<file path="src/rtl/seq_div_pkg.sv">
// Shared definitions for the sequential restoring divider.
//   state_t    : FSM encoding used by seq_div_16by8 (IDLE, CALC, DONE)
//   DW_DEFAULT : default divisor/remainder width
//   cnt_width  : width of the iteration counter for a given DW
package seq_div_pkg;

  localparam int DW_DEFAULT = 8;

  typedef enum logic [1:0] {
    IDLE = 2'd0,
    CALC = 2'd1,
    DONE = 2'd2
  } state_t;

  // One counter value per quotient bit: 2*DW steps.
  function automatic int cnt_width(input int dw);
    return $clog2(2 * dw);
  endfunction

endpackage

</file>
<file path="src/rtl/div_step.sv">
// One radix-2 restoring compare-subtract step (purely combinational).
//   r      in  DW+1  current partial remainder
//   q_msb  in  1     next dividend bit shifted in from the quotient register
//   d      in  DW    divisor
//   r_next out DW+1  partial remainder after this step
//   q_bit  out 1     quotient bit produced by this step
module div_step #(
  parameter int DW = 8
) (
  input  logic [DW:0]   r,
  input  logic          q_msb,
  input  logic [DW-1:0] d,
  output logic [DW:0]   r_next,
  output logic          q_bit
);

  logic [DW:0] t;
  logic [DW:0] d_ext;
  logic [DW:0] diff;

  // Working in DW+1 bits means the shifted remainder never overflows.
  assign t     = {r[DW-1:0], q_msb};
  assign d_ext = {1'b0, d};
  assign diff  = t - d_ext;

  // Every step leaves R < D, so r[DW] is normally 0. If it were ever set,
  // the true shifted value would exceed any divisor, so it forces a subtract.
  assign q_bit  = r[DW] | (t >= d_ext);
  assign r_next = q_bit ? diff : t;

endmodule

</file>
<file path="src/rtl/seq_div_16by8.sv">
// Sequential radix-2 restoring divider, one quotient bit per clock.
//   clk, rst   : clock and synchronous active-high reset
//   in_valid   : operands valid        in_ready  : accepting (IDLE only)
//   dividend   : 2*DW-bit numerator     divisor   : DW-bit denominator
//   out_valid  : result valid (DONE)    out_ready : consumer takes result
//   quotient   : 2*DW-bit quotient      remainder : DW-bit remainder
//   div_zero   : current result came from a divide-by-zero request
// One operation in flight; a divide-by-zero skips straight to DONE with
// quotient all-ones and remainder equal to the low DW dividend bits.
module seq_div_16by8
  import seq_div_pkg::*;
#(
  parameter int DW = DW_DEFAULT
) (
  input  logic            clk,
  input  logic            rst,
  input  logic            in_valid,
  output logic            in_ready,
  input  logic [2*DW-1:0] dividend,
  input  logic [DW-1:0]   divisor,
  output logic            out_valid,
  input  logic            out_ready,
  output logic [2*DW-1:0] quotient,
  output logic [DW-1:0]   remainder,
  output logic            div_zero
);

  localparam int CW = cnt_width(DW);

  state_t          state_reg, state_next;
  logic [2*DW-1:0] q_reg, q_next;
  logic [DW-1:0]   d_reg, d_next;
  logic [DW:0]     r_reg, r_next;
  logic [CW-1:0]   cnt_reg, cnt_next;
  logic            dz_reg, dz_next;

  logic [DW:0]     step_r;
  logic            step_q;

  div_step #(.DW(DW)) u_step (
    .r      (r_reg),
    .q_msb  (q_reg[2*DW-1]),
    .d      (d_reg),
    .r_next (step_r),
    .q_bit  (step_q)
  );

  always_comb begin
    state_next = state_reg;
    q_next     = q_reg;
    d_next     = d_reg;
    r_next     = r_reg;
    cnt_next   = cnt_reg;
    dz_next    = dz_reg;
    case (state_reg)
      IDLE: begin
        if (in_valid) begin
          q_next   = dividend;
          d_next   = divisor;
          r_next   = '0;
          cnt_next = '0;
          if (divisor == '0) begin
            state_next = DONE;
            dz_next    = 1'b1;
            q_next     = '1;
            r_next     = {1'b0, dividend[DW-1:0]};
          end else begin
            state_next = CALC;
          end
        end
      end
      CALC: begin
        // Dividend bits leave the top of Q while quotient bits enter the bottom.
        r_next   = step_r;
        q_next   = {q_reg[2*DW-2:0], step_q};
        cnt_next = cnt_reg + CW'(1);
        if (cnt_reg == CW'(2 * DW - 1)) begin
          state_next = DONE;
        end
      end
      DONE: begin
        // No refill on the consume edge: IDLE must be visited first.
        if (out_ready) begin
          state_next = IDLE;
          dz_next    = 1'b0;
        end
      end
      default: begin
        state_next = IDLE;
      end
    endcase
  end

  always_ff @(posedge clk) begin
    if (rst) begin
      state_reg <= IDLE;
      q_reg     <= '0;
      d_reg     <= '0;
      r_reg     <= '0;
      cnt_reg   <= '0;
      dz_reg    <= 1'b0;
    end else begin
      state_reg <= state_next;
      q_reg     <= q_next;
      d_reg     <= d_next;
      r_reg     <= r_next;
      cnt_reg   <= cnt_next;
      dz_reg    <= dz_next;
    end
  end

  assign in_ready  = (state_reg == IDLE);
  assign out_valid = (state_reg == DONE);
  assign quotient  = q_reg;
  assign remainder = r_reg[DW-1:0];
  assign div_zero  = dz_reg;

endmodule

</file>
<file path="config.mk">
export PLATFORM = ihp-sg13g2
export DESIGN_NAME = seq_div_16by8
export DESIGN_NICKNAME = d
export VERILOG_FILES = /design/src/rtl/seq_div_pkg.sv /design/src/rtl/div_step.sv /design/src/rtl/seq_div_16by8.sv
export SDC_FILE = /design/constraint.sdc
export NUM_CORES = 1
export LEC_CHECK = 0
export ABC_AREA = 1
export BUFFER_PORTS_ARGS = -buffer_cell sg13g2_buf_2
export CORE_UTILIZATION = 57
export CTS_BUF_LIST = sg13g2_buf_4
export CTS_CLUSTER_SIZE = 6
export DETAILED_ROUTE_END_ITERATION = 10
export PLACE_DENSITY = 0.95
export SYNTH_ARGS = -nofsm -noshare
export SYNTH_HDL_FRONTEND = slang
export SYNTH_SLANG_ARGS = --single-unit
</file>
<file path="constraint.sdc">
create_clock -name clk -period 2 [get_ports clk]
set_input_delay 0.1 -clock clk [delete_from_list [all_inputs] [get_ports clk]]
set_output_delay 0.1 -clock clk [all_outputs]
set_load 0.03 [all_outputs]
</file>
# Word level (Yosys, flattened, before mapping)
# Index checks and enable logic that the tools add are counted.
# totals
word_cells,43
regBits,40
inputBits,28
# op_classes
n_mux,18
eq_ne,7
n_reduce_logical,8
bitwise_logic,1
order_cmp,1
addsub,2
# op_table
cell,count
$mux 16,2
$pmux 16 s2,1
$mux 9,2
$pmux 9 s2,1
$ge 9x8->1,1
$sub 9x8->9,1
$logic_not 8->1,1
$mux 2,4
$mux 8,1
$pmux 4 s2,1
$pmux 2 s3,1
$add 4x1->4 const B,1
$eq 4x4->1 const B,1
$mux 4,1
$ne 2x1->1 const B,2
$ne 2x2->1 const B,2
$reduce_and 2->1,2
$reduce_and 4->1,1
$reduce_bool 2->1,2
$mux 1,3
$reduce_and 3->1,1
$eq 2x1->1 const B,1
$eq 2x2->1 const B,1
$logic_not 2->1,1
other kinds (2),2

# Depth between registers and ports, before layout
# Gate-level depths: netlist of run 1.
# logic_depth
depth_word,4
depth_mapped,16
ltp_nobuf,15

# Cells and area by module
# A second synthesis of run 1 with hierarchy kept.
# unflattened
hier_cells,357
area_unflattened_um2,4818.9
# by_module_without_submodules
module,area_each_um2,cells_per_inst,n_inst
seq_div_16by8,4076.9,282,1
div_step,742.0,75,1

# Least setup slack after synthesis of run 1
# No wires, ideal clock.
# synth_path
path_type,reg2reg
start,register q_reg[15] (netlist: quotient[15])
end,register r_reg[3]
arrival_ns,1.253
period_less_slack_ns,1.377
setup_slack_ns,0.623
setup_time_ns,0.125
path_buffers,2
path_stages_with_launch,16
t_required_ns,1.875
cell_sequence,dfrbpq_1 > nor2_2 > o21ai_1 > nand2_1 > nand2_2 > nand2_2 > nand3_1 > nand3_1 > nand2_2 > nand3_1 > nand3_1 > buf_8 > buf_16 > a21oi_2 > o21ai_1 > a21oi_1
# synth_between
elab_chain_len,4
# synth_lines
element,line,source
start: declaration,seq_div_16by8.sv:31,"logic [2*DW-1:0] q_reg, q_next;"
start signal: assignment,seq_div_16by8.sv:104,q_reg <= q_next;
$ge 9x8->1,div_step.sv:28,assign q_bit = r[DW] | (t >= d_ext);
$or 1x1->1,div_step.sv:28,
$mux 9 *,div_step.sv:29,assign r_next = q_bit ? diff : t;
$pmux 9 s2 *,seq_div_16by8.sv:55,case (state_reg)
end signal: assignment,seq_div_16by8.sv:106,r_reg <= r_next;
end: declaration,seq_div_16by8.sv:33,"logic [DW:0] r_reg, r_next;"
# Mark *: on every way between the ends. The rest lies on a longest branch, timed or not.
# A chain may end at the register's enable or synchronous reset.

# Worst setup path after layout of run 1
# layout_path
start,register d_reg[0]
end,register r_reg[2]
# layout_between
elab_chain_len,4
# layout_lines
element,line,source
start: declaration,seq_div_16by8.sv:32,"logic [DW-1:0] d_reg, d_next;"
start signal: assignment,seq_div_16by8.sv:105,d_reg <= d_next;
$ge 9x8->1,div_step.sv:28,
$or 1x1->1,div_step.sv:28,
$mux 9 *,div_step.sv:29,
$pmux 9 s2 *,seq_div_16by8.sv:55,
# Marks and branches as above.

==> results.toml, run 1 <==
[placed_design]
dpl.hpwl_um = 7320
portBuffers = 54
gp_congestion = 0.503
place_ws_ns = 0.239

[clocking]
clk_latency_ns = 0.22
cts_made_buffers = 9
cts_root_buffer = "buf_4"
cts-hold-fix-buffers = 0
tritoncts = "built"
clk_path_buf_depth = 2
postCtsSetupBuffers = 0
htreeDepth = 3
cts_resized = 0
clock_sinks = 40
clkTransAtPathRegs_ns = 0.04

[worst_hold_path]
hp-start = "out_ready"
min_to = "div_zero$_SDFFE_PP0P_"
holdPathStages = 2
hp-class = "in2reg"

[global_route]
antenna_found_initial = 0
grt.busiest_layer = "Metal2"
grtUsagemetal4 = 0.000617
overflow = 0
grt_pass1_vias = 2346
grt_max_degree = 9
grt_pass1_wl_um = 14300
use_metal3 = 0.121
grt_use_metal2 = 0.223
grt_usage = 0.0826

[detailed_routing]
drc_errors = 0
vias_per_cell = 5.75
totalWireLength_um = 8970
drtIter0Drc = 121
ant_nets = 0
dr.pass1.iters = 4
detailroute.via_count = 2374
dr_wl_metal4_um = 495
wire_per_inst_um = 21.7
wl_metal3_um = 3660
metal2_length_um = 4820

[synthesis]
synthMuxAreaShare = 0
synthCells = 314
synth_xor_area_frac = 0.0299
ys.flop_type = "dfrbpq_1"
yosys.area_share.simple = 0.170
avgSynthCellArea_um2 = 13.9
synth_comb_area_leader = "compound AO/OA/AOI/OAI gates"
ys_types = 26
ys_ff_latch = 40
synth_compound_area_frac = 0.244
netlist_area_mm2 = 0.00436
seq_area_frac_synth = 0.449
ys_warn_count = 1

[sta]
slew_violations = 0
rsz0062_at_grt = "false"
hold_violations = 0
worst_slew_pin_slew_ns = 0.375
period_share = 0.912
period_needed_ns = 1.82
finalSetupTns_ns = 0
fin_ws_ns = 0.177
fin_worst_skew_ns = 0.00631
max_slew_margin = 0.850
drv_fanout = 0
fmax_ghz = 0.548
setup_violations = 0

[setup_path]
slowest_delay_ns = 0.34
cpMostUsedCell = "nand3_1"
required_ns = 2.09
cpMaxStageDelayCell = "nand3_1"
rrSetupSlack_ns = 0.18
crit_chain = "inv_4, nor2_2, o21ai_1, nand2_1, nand2_2, nand2_2, nand3_1, nand3_1, nand2_2, nand3_1, nand3_1, buf_8, a21oi_1, o21ai_1, a21oi_1"
timing.critical_path.buf_inv = 2
crit_start = "d_reg[0]$_SDFFE_PP0P_"
critPathKind = "reg2reg"
endpoint_kind = "flop"
worstPathArrival_ns = 1.91
cp_top_family = "simple AND/OR/NAND/NOR gates"
r2r_end = "r_reg[2]$_SDFFE_PP0P_"
r2r-start = "d_reg[0]$_SDFFE_PP0P_"
crit_path_start_kind = "flop"
crit_fanout = 8
worstRegToRegCells = 15

[final_layout]
layout_commonest_cell = "buf_2"
largest_reg_flops = 16
utilization = 0.720
syn_to_final_growth_pct = 19.3
fillers = 361
n_antenna_cell = 0
final_cell_mix = "buf_2 (54), o21ai_1 (53), a21oi_1 (50)"
final_nets = 443
drive_above_1_share = 0.186

[floorplanning]
dieArea_mm2 = 0.0150
coreArea_mm2 = 0.00722
start_util = 0.604
die_w_um = 122
num_rows = 22
tap_cells = 0
die_y_um = 122
io_pins = 55

[power]
total_power_uw = 2410
p_leak_uw = 0.153
ir_worst_vdd_mv = 4.37
p_per_area_mw_per_mm2 = 463

[outcome]
outcome = "complete, no violations"

[run]
drv_cap = 0
where the power goes:
group / switching (µW) / internal, µW
clock: 168 / 165
combinational: 483 / 276
sequential: 71.8 / 1250
area by class of cell:
cell class                 instances  area (µm²)  share of cell area
clock buffer                       9         131              0.0251
inverter                          38         214              0.0411
multi-input combinational        209        1940               0.372
sequential                        40        1960               0.376
tie                               40         290              0.0558
timing repair buffer              77         673               0.129
stage by stage:
step	std cells	instance area, µm²	hold slack [ns]
after floorplan	353	4650	0.187
after global placement	404	5070	0.257
after detailed placement	404	5070	0.270
after CTS	413	5210	0.0333
after global routing	413	5210	0.0209
final	413	5210	0.0381
how the worst max path moves through the flow:
stage | endpoint | slack, ns | cells past startpoint
CTS | r_reg[2]$_SDFFE_PP0P_ | 0.21 | 15
floorplan | r_reg[3]$_SDFFE_PP0P_ | 0.62 | 15
global placement | r_reg[1]$_SDFFE_PP0P_ | 0.38 | 15
finish | r_reg[2]$_SDFFE_PP0P_ | 0.18 | 15
global route | r_reg[7]$_SDFFE_PP0P_ | 0.02 | 14
detailed placement | r_reg[2]$_SDFFE_PP0P_ | 0.24 | 15
cells by family after synthesis:
family | count (synthesis)
DFF | 40
AOI/OAI and AO/OA | 112
other | 1
and+or+nand+nor | 88
buffers and inverters | 64
xor gates and xnor gates | 9
per-layer routing:
layer	vias up	part of all wire
Metal5	-	0
Metal4	0	0.055
Metal3	89	0.41
Metal2	1047	0.54
Metal1	1238	-
cells in the mapped netlist, types with 2 or more instances:
library cell	n	area (µm²)
nor4_1	3	32.7
xor2_1	3	43.5
nand2_1	28	203
xnor2_1	6	87.1
dfrbpq_1	40	1960
a21oi_2	4	58.1
buf_1	23	167
nand3_1	18	163
a221oi_1	5	72.6
nor3_1	2	18.1
nand2b_1	6	54.4
nor2b_1	5	45.4
nor2_1	15	109
o21ai_1	53	481
inv_1	36	196
nor2_2	3	32.7
a21oi_1	50	454
nand2_2	4	43.5
and2_1	3	27.2
Power figures use the tool's default switching activity.
==> run 2: changes to the inputs <==
--- a/config.mk
+++ b/config.mk
@@ -7,11 +7,12 @@
 export LEC_CHECK = 0
 export ABC_AREA = 1
 export BUFFER_PORTS_ARGS = -buffer_cell sg13g2_buf_2
-export CORE_UTILIZATION = 57
+export CORE_ASPECT_RATIO = 0.5
+export CORE_UTILIZATION = 51
 export CTS_BUF_LIST = sg13g2_buf_4
 export CTS_CLUSTER_SIZE = 6
 export DETAILED_ROUTE_END_ITERATION = 10
-export PLACE_DENSITY = 0.95
+export PLACE_DENSITY = 0.91
 export SYNTH_ARGS = -nofsm -noshare
 export SYNTH_HDL_FRONTEND = slang
 export SYNTH_SLANG_ARGS = --single-unit
==> constraint.sdc (replaced) <==
create_clock -name clk -period 1.5 [get_ports clk]
set_input_delay 0.075 -clock clk [delete_from_list [all_inputs] [get_ports clk]]
set_output_delay 0.075 -clock clk [all_outputs]
set_load 0.03 [all_outputs]
==> results.toml, run 2 (synthesis gave the netlist of run 1 again) <==
[setup_path]
endpoint_kind = "flop"
required_ns = 1.60
crit_path_start_kind = "flop"
r2r-start = "d_reg[0]$_SDFFE_PP0P_"
worstRegToRegCells = 16
cp_top_family = "simple AND/OR/NAND/NOR gates"
timing.critical_path.buf_inv = 3
cp.depth = 16
cpMostUsedCell = "nand3_1"
r2r_end = "r_reg[3]$_SDFFE_PP0P_"
crit_fanout = 8
crit_chain = "inv_4, nor2_2, o21ai_1, nand2_1, nand2_2, nand2_2, nand3_1, nand3_1, nand2_2, nand3_1, nand3_1, buf_4, buf_1, a21oi_2, o21ai_1, a21oi_1"
slowest_delay_ns = 0.21
crit_path_end = "r_reg[3]$_SDFFE_PP0P_"
critPathKind = "reg2reg"
rrSetupSlack_ns = -0.09
crit_start = "d_reg[0]$_SDFFE_PP0P_"
cpMaxStageDelayCell = "dfrbpq_2"
worstPathArrival_ns = 1.69

[floorplanning]
start_util = 0.555
dieArea_mm2 = 0.0166
io_pins = 55
tap_cells = 0
coreArea_mm2 = 0.00787
die_w_um = 166
die_y_um = 100
num_rows = 16

[final_layout]
largest_reg_flops = 16
utilization = 0.694
final_cell_mix = "buf_2 (59), o21ai_1 (53), a21oi_1 (43), buf_1 (43), tiehi (40)"
syn_to_final_growth_pct = 25.2
drive_above_1_share = 0.211
fillers = 373
multi_input_area_mm2 = 0.00199
regArea_mm2 = 0.00196
n_antenna_cell = 0
layout_commonest_cell = "buf_2"
final_area_mm2 = 0.00546
final_nets = 470

[power]
total_power_uw = 3410
p_leak_uw = 0.184
ir_worst_vdd_mv = 7.99
p_per_area_mw_per_mm2 = 625

[clocking]
clkTransAtPathRegs_ns = 0.05
clk_path_buf_depth = 2
tritoncts = "built"
htreeDepth = 3
clock_sinks = 40
cts_made_buffers = 9
clk_latency_ns = 0.23
cts_root_buffer = "buf_4"

[sta]
period_needed_ns = 1.59
rsz0062_at_grt = "true"
holdWs_ns = 0.0142
fmax_ghz = 0.629
setup_violations = 10
drv_fanout = 0
fin_ws_ns = -0.0887
fin_worst_skew_ns = 0.00714
max_slew_margin = 0.897
period_share = 1.06
hold_violations = 0
slew_violations = 0
worst_slew_pin_slew_ns = 0.257
finalSetupTns_ns = -0.447

[global_route]
grt_max_degree = 9
grt_usage = 0.0813
antenna_found_initial = 0
overflow = 0
grt_pass1_wl_um = 15300
grt_pass1_vias = 2420

[detailed_routing]
vias_per_cell = 6.03
dr.pass1.iters = 5
detailroute.via_count = 2655
drtIter0Drc = 287
totalWireLength_um = 10300
drc_errors = 0
wire_per_inst_um = 23.3
ant_nets = 0

[placed_design]
postPlaceCellArea_mm2 = 0.00513
dpl.hpwl_um = 7650
gp_congestion = 0.506
portBuffers = 54

[outcome]
violations = "negative setup slack"
outcome = "complete, but fails checks"

[run]
drv_cap = 0

[worst_hold_path]
hp-start = "divisor[4]"
hp-class = "in2reg"
==> run 2: layout make-up <==
type                            instances  area share
Tie cell                               40      0.0532
Clock buffer                            9      0.0239
Multi-Input combinational cell        209       0.364
Inverter                               38      0.0392
Sequential cell                        40       0.359
Timing Repair Buffer                  104       0.161
==> run 2: tightest hold or removal path, stage by stage <==
cell and delay [ns]:
buf_2 0.06, inv_1 0.03, a21oi_1 0.05
==> run 2: metal layers <==
layer   track usage  wire, µm  vias up
Metal5            0         0        -
Metal4      0.00266       852        0
Metal3        0.116      4270      167
Metal2        0.225      5150     1200
Metal1            -         -     1288
==> run 2: stage by stage <==
| stage | cells | setup slack (ns) |
|---|---|---|
| floorplan | 353 | 0.123 |
| CTS | 427 | 0.0000747 |
| detailed placement | 413 | -0.0608 |
| global route | 440 | -0.240 |
| global placement | 413 | 0.0553 |
| finish | 440 | -0.0887 |
==> run 2: worst min-delay path by stage <==
stage / end / depth (start not counted) / slack, ns
floorplan: div_zero$_SDFFE_PP0P_ / 1 / 0.16
global placement: div_zero$_SDFFE_PP0P_ / 2 / 0.23
detailed placement: div_zero$_SDFFE_PP0P_ / 2 / 0.24
CTS: d_reg[4]$_SDFFE_PP0P_ / 3 / 0.002
global route: d_reg[4]$_SDFFE_PP0P_ / 3 / 0.002
finish: d_reg[4]$_SDFFE_PP0P_ / 3 / 0.01
==> run 2: report_power, final <==
part	switching, µW	internal, µW
combinational	750	443
clock	245	220
sequential	94.6	1660
total	1090	2320
==> run 2: repair_timing <==
action                                 4_1_cts  5_1_grt
pin swaps                                    2       10
endpoints found under the hold margin        1        0
setup buffers                                4       16
setup endpoints to repair                    7       10
hold buffers                                 1        0
resized for setup                            0       14
cloned                                       0        0
==> run 3: changes to the inputs <==
--- a/config.mk
+++ b/config.mk
@@ -13,6 +13,7 @@
 export CTS_CLUSTER_SIZE = 6
 export DETAILED_ROUTE_END_ITERATION = 10
 export PLACE_DENSITY = 0.91
+export REMOVE_ABC_BUFFERS = 1
 export SYNTH_ARGS = -nofsm -noshare
 export SYNTH_HDL_FRONTEND = slang
 export SYNTH_SLANG_ARGS = --single-unit
==> results.toml, run 3 (synthesis gave the netlist of run 1 again) <==
[outcome]
outcome = "complete, but fails checks"
violations = "negative setup slack"

[clocking]
clock_sinks = 40
htreeDepth = 3
cts_root_buffer = "buf_4"
tritoncts = "built"
clk_latency_ns = 0.23
cts_made_buffers = 9
clk_path_buf_depth = 2
clkTransAtPathRegs_ns = 0.04

[global_route]
grt_pass1_wl_um = 15300
antenna_found_initial = 0
grt_max_degree = 9
overflow = 0
grt_pass1_vias = 2401
grt_usage = 0.0818

[setup_path]
worstRegToRegCells = 18
crit_chain = "inv_4, nor2_2, o21ai_1, buf_1, buf_1, buf_1, buf_1, buf_1, buf_1, buf_1, buf_1, buf_1, buf_1, buf_1, xnor2_1, a21oi_1, o21ai_1, a21oi_1"
cpMostUsedCell = "buf_1"
critPathKind = "reg2reg"
endpoint_kind = "flop"
slowest_delay_ns = 0.21
crit_fanout = 3
crit_path_start_kind = "flop"
crit_start = "d_reg[0]$_SDFFE_PP0P_"
r2r-start = "d_reg[0]$_SDFFE_PP0P_"
cp_top_family = "buffers and inverters"
cpMaxStageDelayCell = "dfrbpq_2"
worstPathArrival_ns = 1.75
cp.depth = 18
timing.critical_path.buf_inv = 12
required_ns = 1.59

[final_layout]
layout_commonest_cell = "buf_2"
final_nets = 467
final_area_mm2 = 0.00543
drive_above_1_share = 0.204
largest_reg_flops = 16
syn_to_final_growth_pct = 24.4
n_antenna_cell = 0
fin_cells = 437
final_cell_mix = "buf_2 (56), o21ai_1 (53), a21oi_1 (46)"

[placed_design]
postPlaceCellArea_mm2 = 0.00510
placedCellCount = 409
dpl.hpwl_um = 7650
gp_congestion = 0.503
portBuffers = 54
place_ws_ns = -0.130

[sta]
period_share = 1.10
fin_worst_skew_ns = 0.00393
fin_ws_ns = -0.153
max_slew_margin = 0.897
drv_fanout = 0
rsz0062_at_grt = "true"
finalSetupTns_ns = -0.840
slew_violations = 0
worst_slew_pin_slew_ns = 0.257
setup_violations = 10
fmax_ghz = 0.605
hold_violations = 0
period_needed_ns = 1.65

[detailed_routing]
vias_per_cell = 6.14
detailroute.via_count = 2684
totalWireLength_um = 10600
drtIter0Drc = 300
ant_nets = 0
drc_errors = 0
wire_per_inst_um = 24.2
dr.pass1.iters = 5

[power]
p_leak_uw = 0.190
ir_worst_vdd_mv = 7.99
p_per_area_mw_per_mm2 = 625

[floorplanning]
start_util = 0.555
tap_cells = 0
io_pins = 55
coreArea_mm2 = 0.00787
die_y_um = 100
num_rows = 16
die_w_um = 166
dieArea_mm2 = 0.0166

[worst_hold_path]
hp-class = "in2reg"
holdPathStages = 2
hp-start = "out_ready"

[run]
drv_cap = 0
[run 3: worst paths after layout]
path / to / slack [ns]
min reg2reg: r_reg[8]$_SDFFE_PP0P_ / 0.31
max: r_reg[2]$_SDFFE_PP0P_ / -0.15
max reg2reg: r_reg[2]$_SDFFE_PP0P_ / -0.15
min: div_zero$_SDFFE_PP0P_ / 0.01
[run 3: power breakdown]
part           internal [µW]  switching, µW
clock network            220            234
logic                    432            752
registers               1660           94.0
total                   2310           1080
[run 3: area by class of cell]
type	instances	area, µm²
clock buffer	9	131
fill	362	2440
inverter	38	214
multi-input combinational	209	1970
sequential	40	1960
tie	40	290
timing repair buffer	101	858
[run 3: timing repair]
action | 4_1_cts | 5_1_grt
hold buffers | 1 | 0
endpoints found under the hold margin | 2 | 0
resized for setup | 5 | 9
setup buffers | 2 | 16
pin swaps | 1 | 2
setup endpoints to repair | 9 | 10
[run 3: stage by stage]
stage               hold WS [ns]  utilization  power (µW)
floorplan                  0.128            -        2420
global placement           0.226        0.648        2710
detailed placement         0.232        0.648        2770
CTS                     0.000243        0.670        3260
global route             0.00156        0.690        3550
finish                    0.0102        0.690        3390
[run 3: routing by layer]
| metal | vias up | global-route usage | wire length (µm) |
|---|---|---|---|
| Metal5 | - | 0 | 0 |
| Metal4 | 0 | 0.00296 | 1010 |
| Metal3 | 199 | 0.109 | 4110 |
| Metal2 | 1202 | 0.238 | 5470 |
| Metal1 | 1283 | - | - |
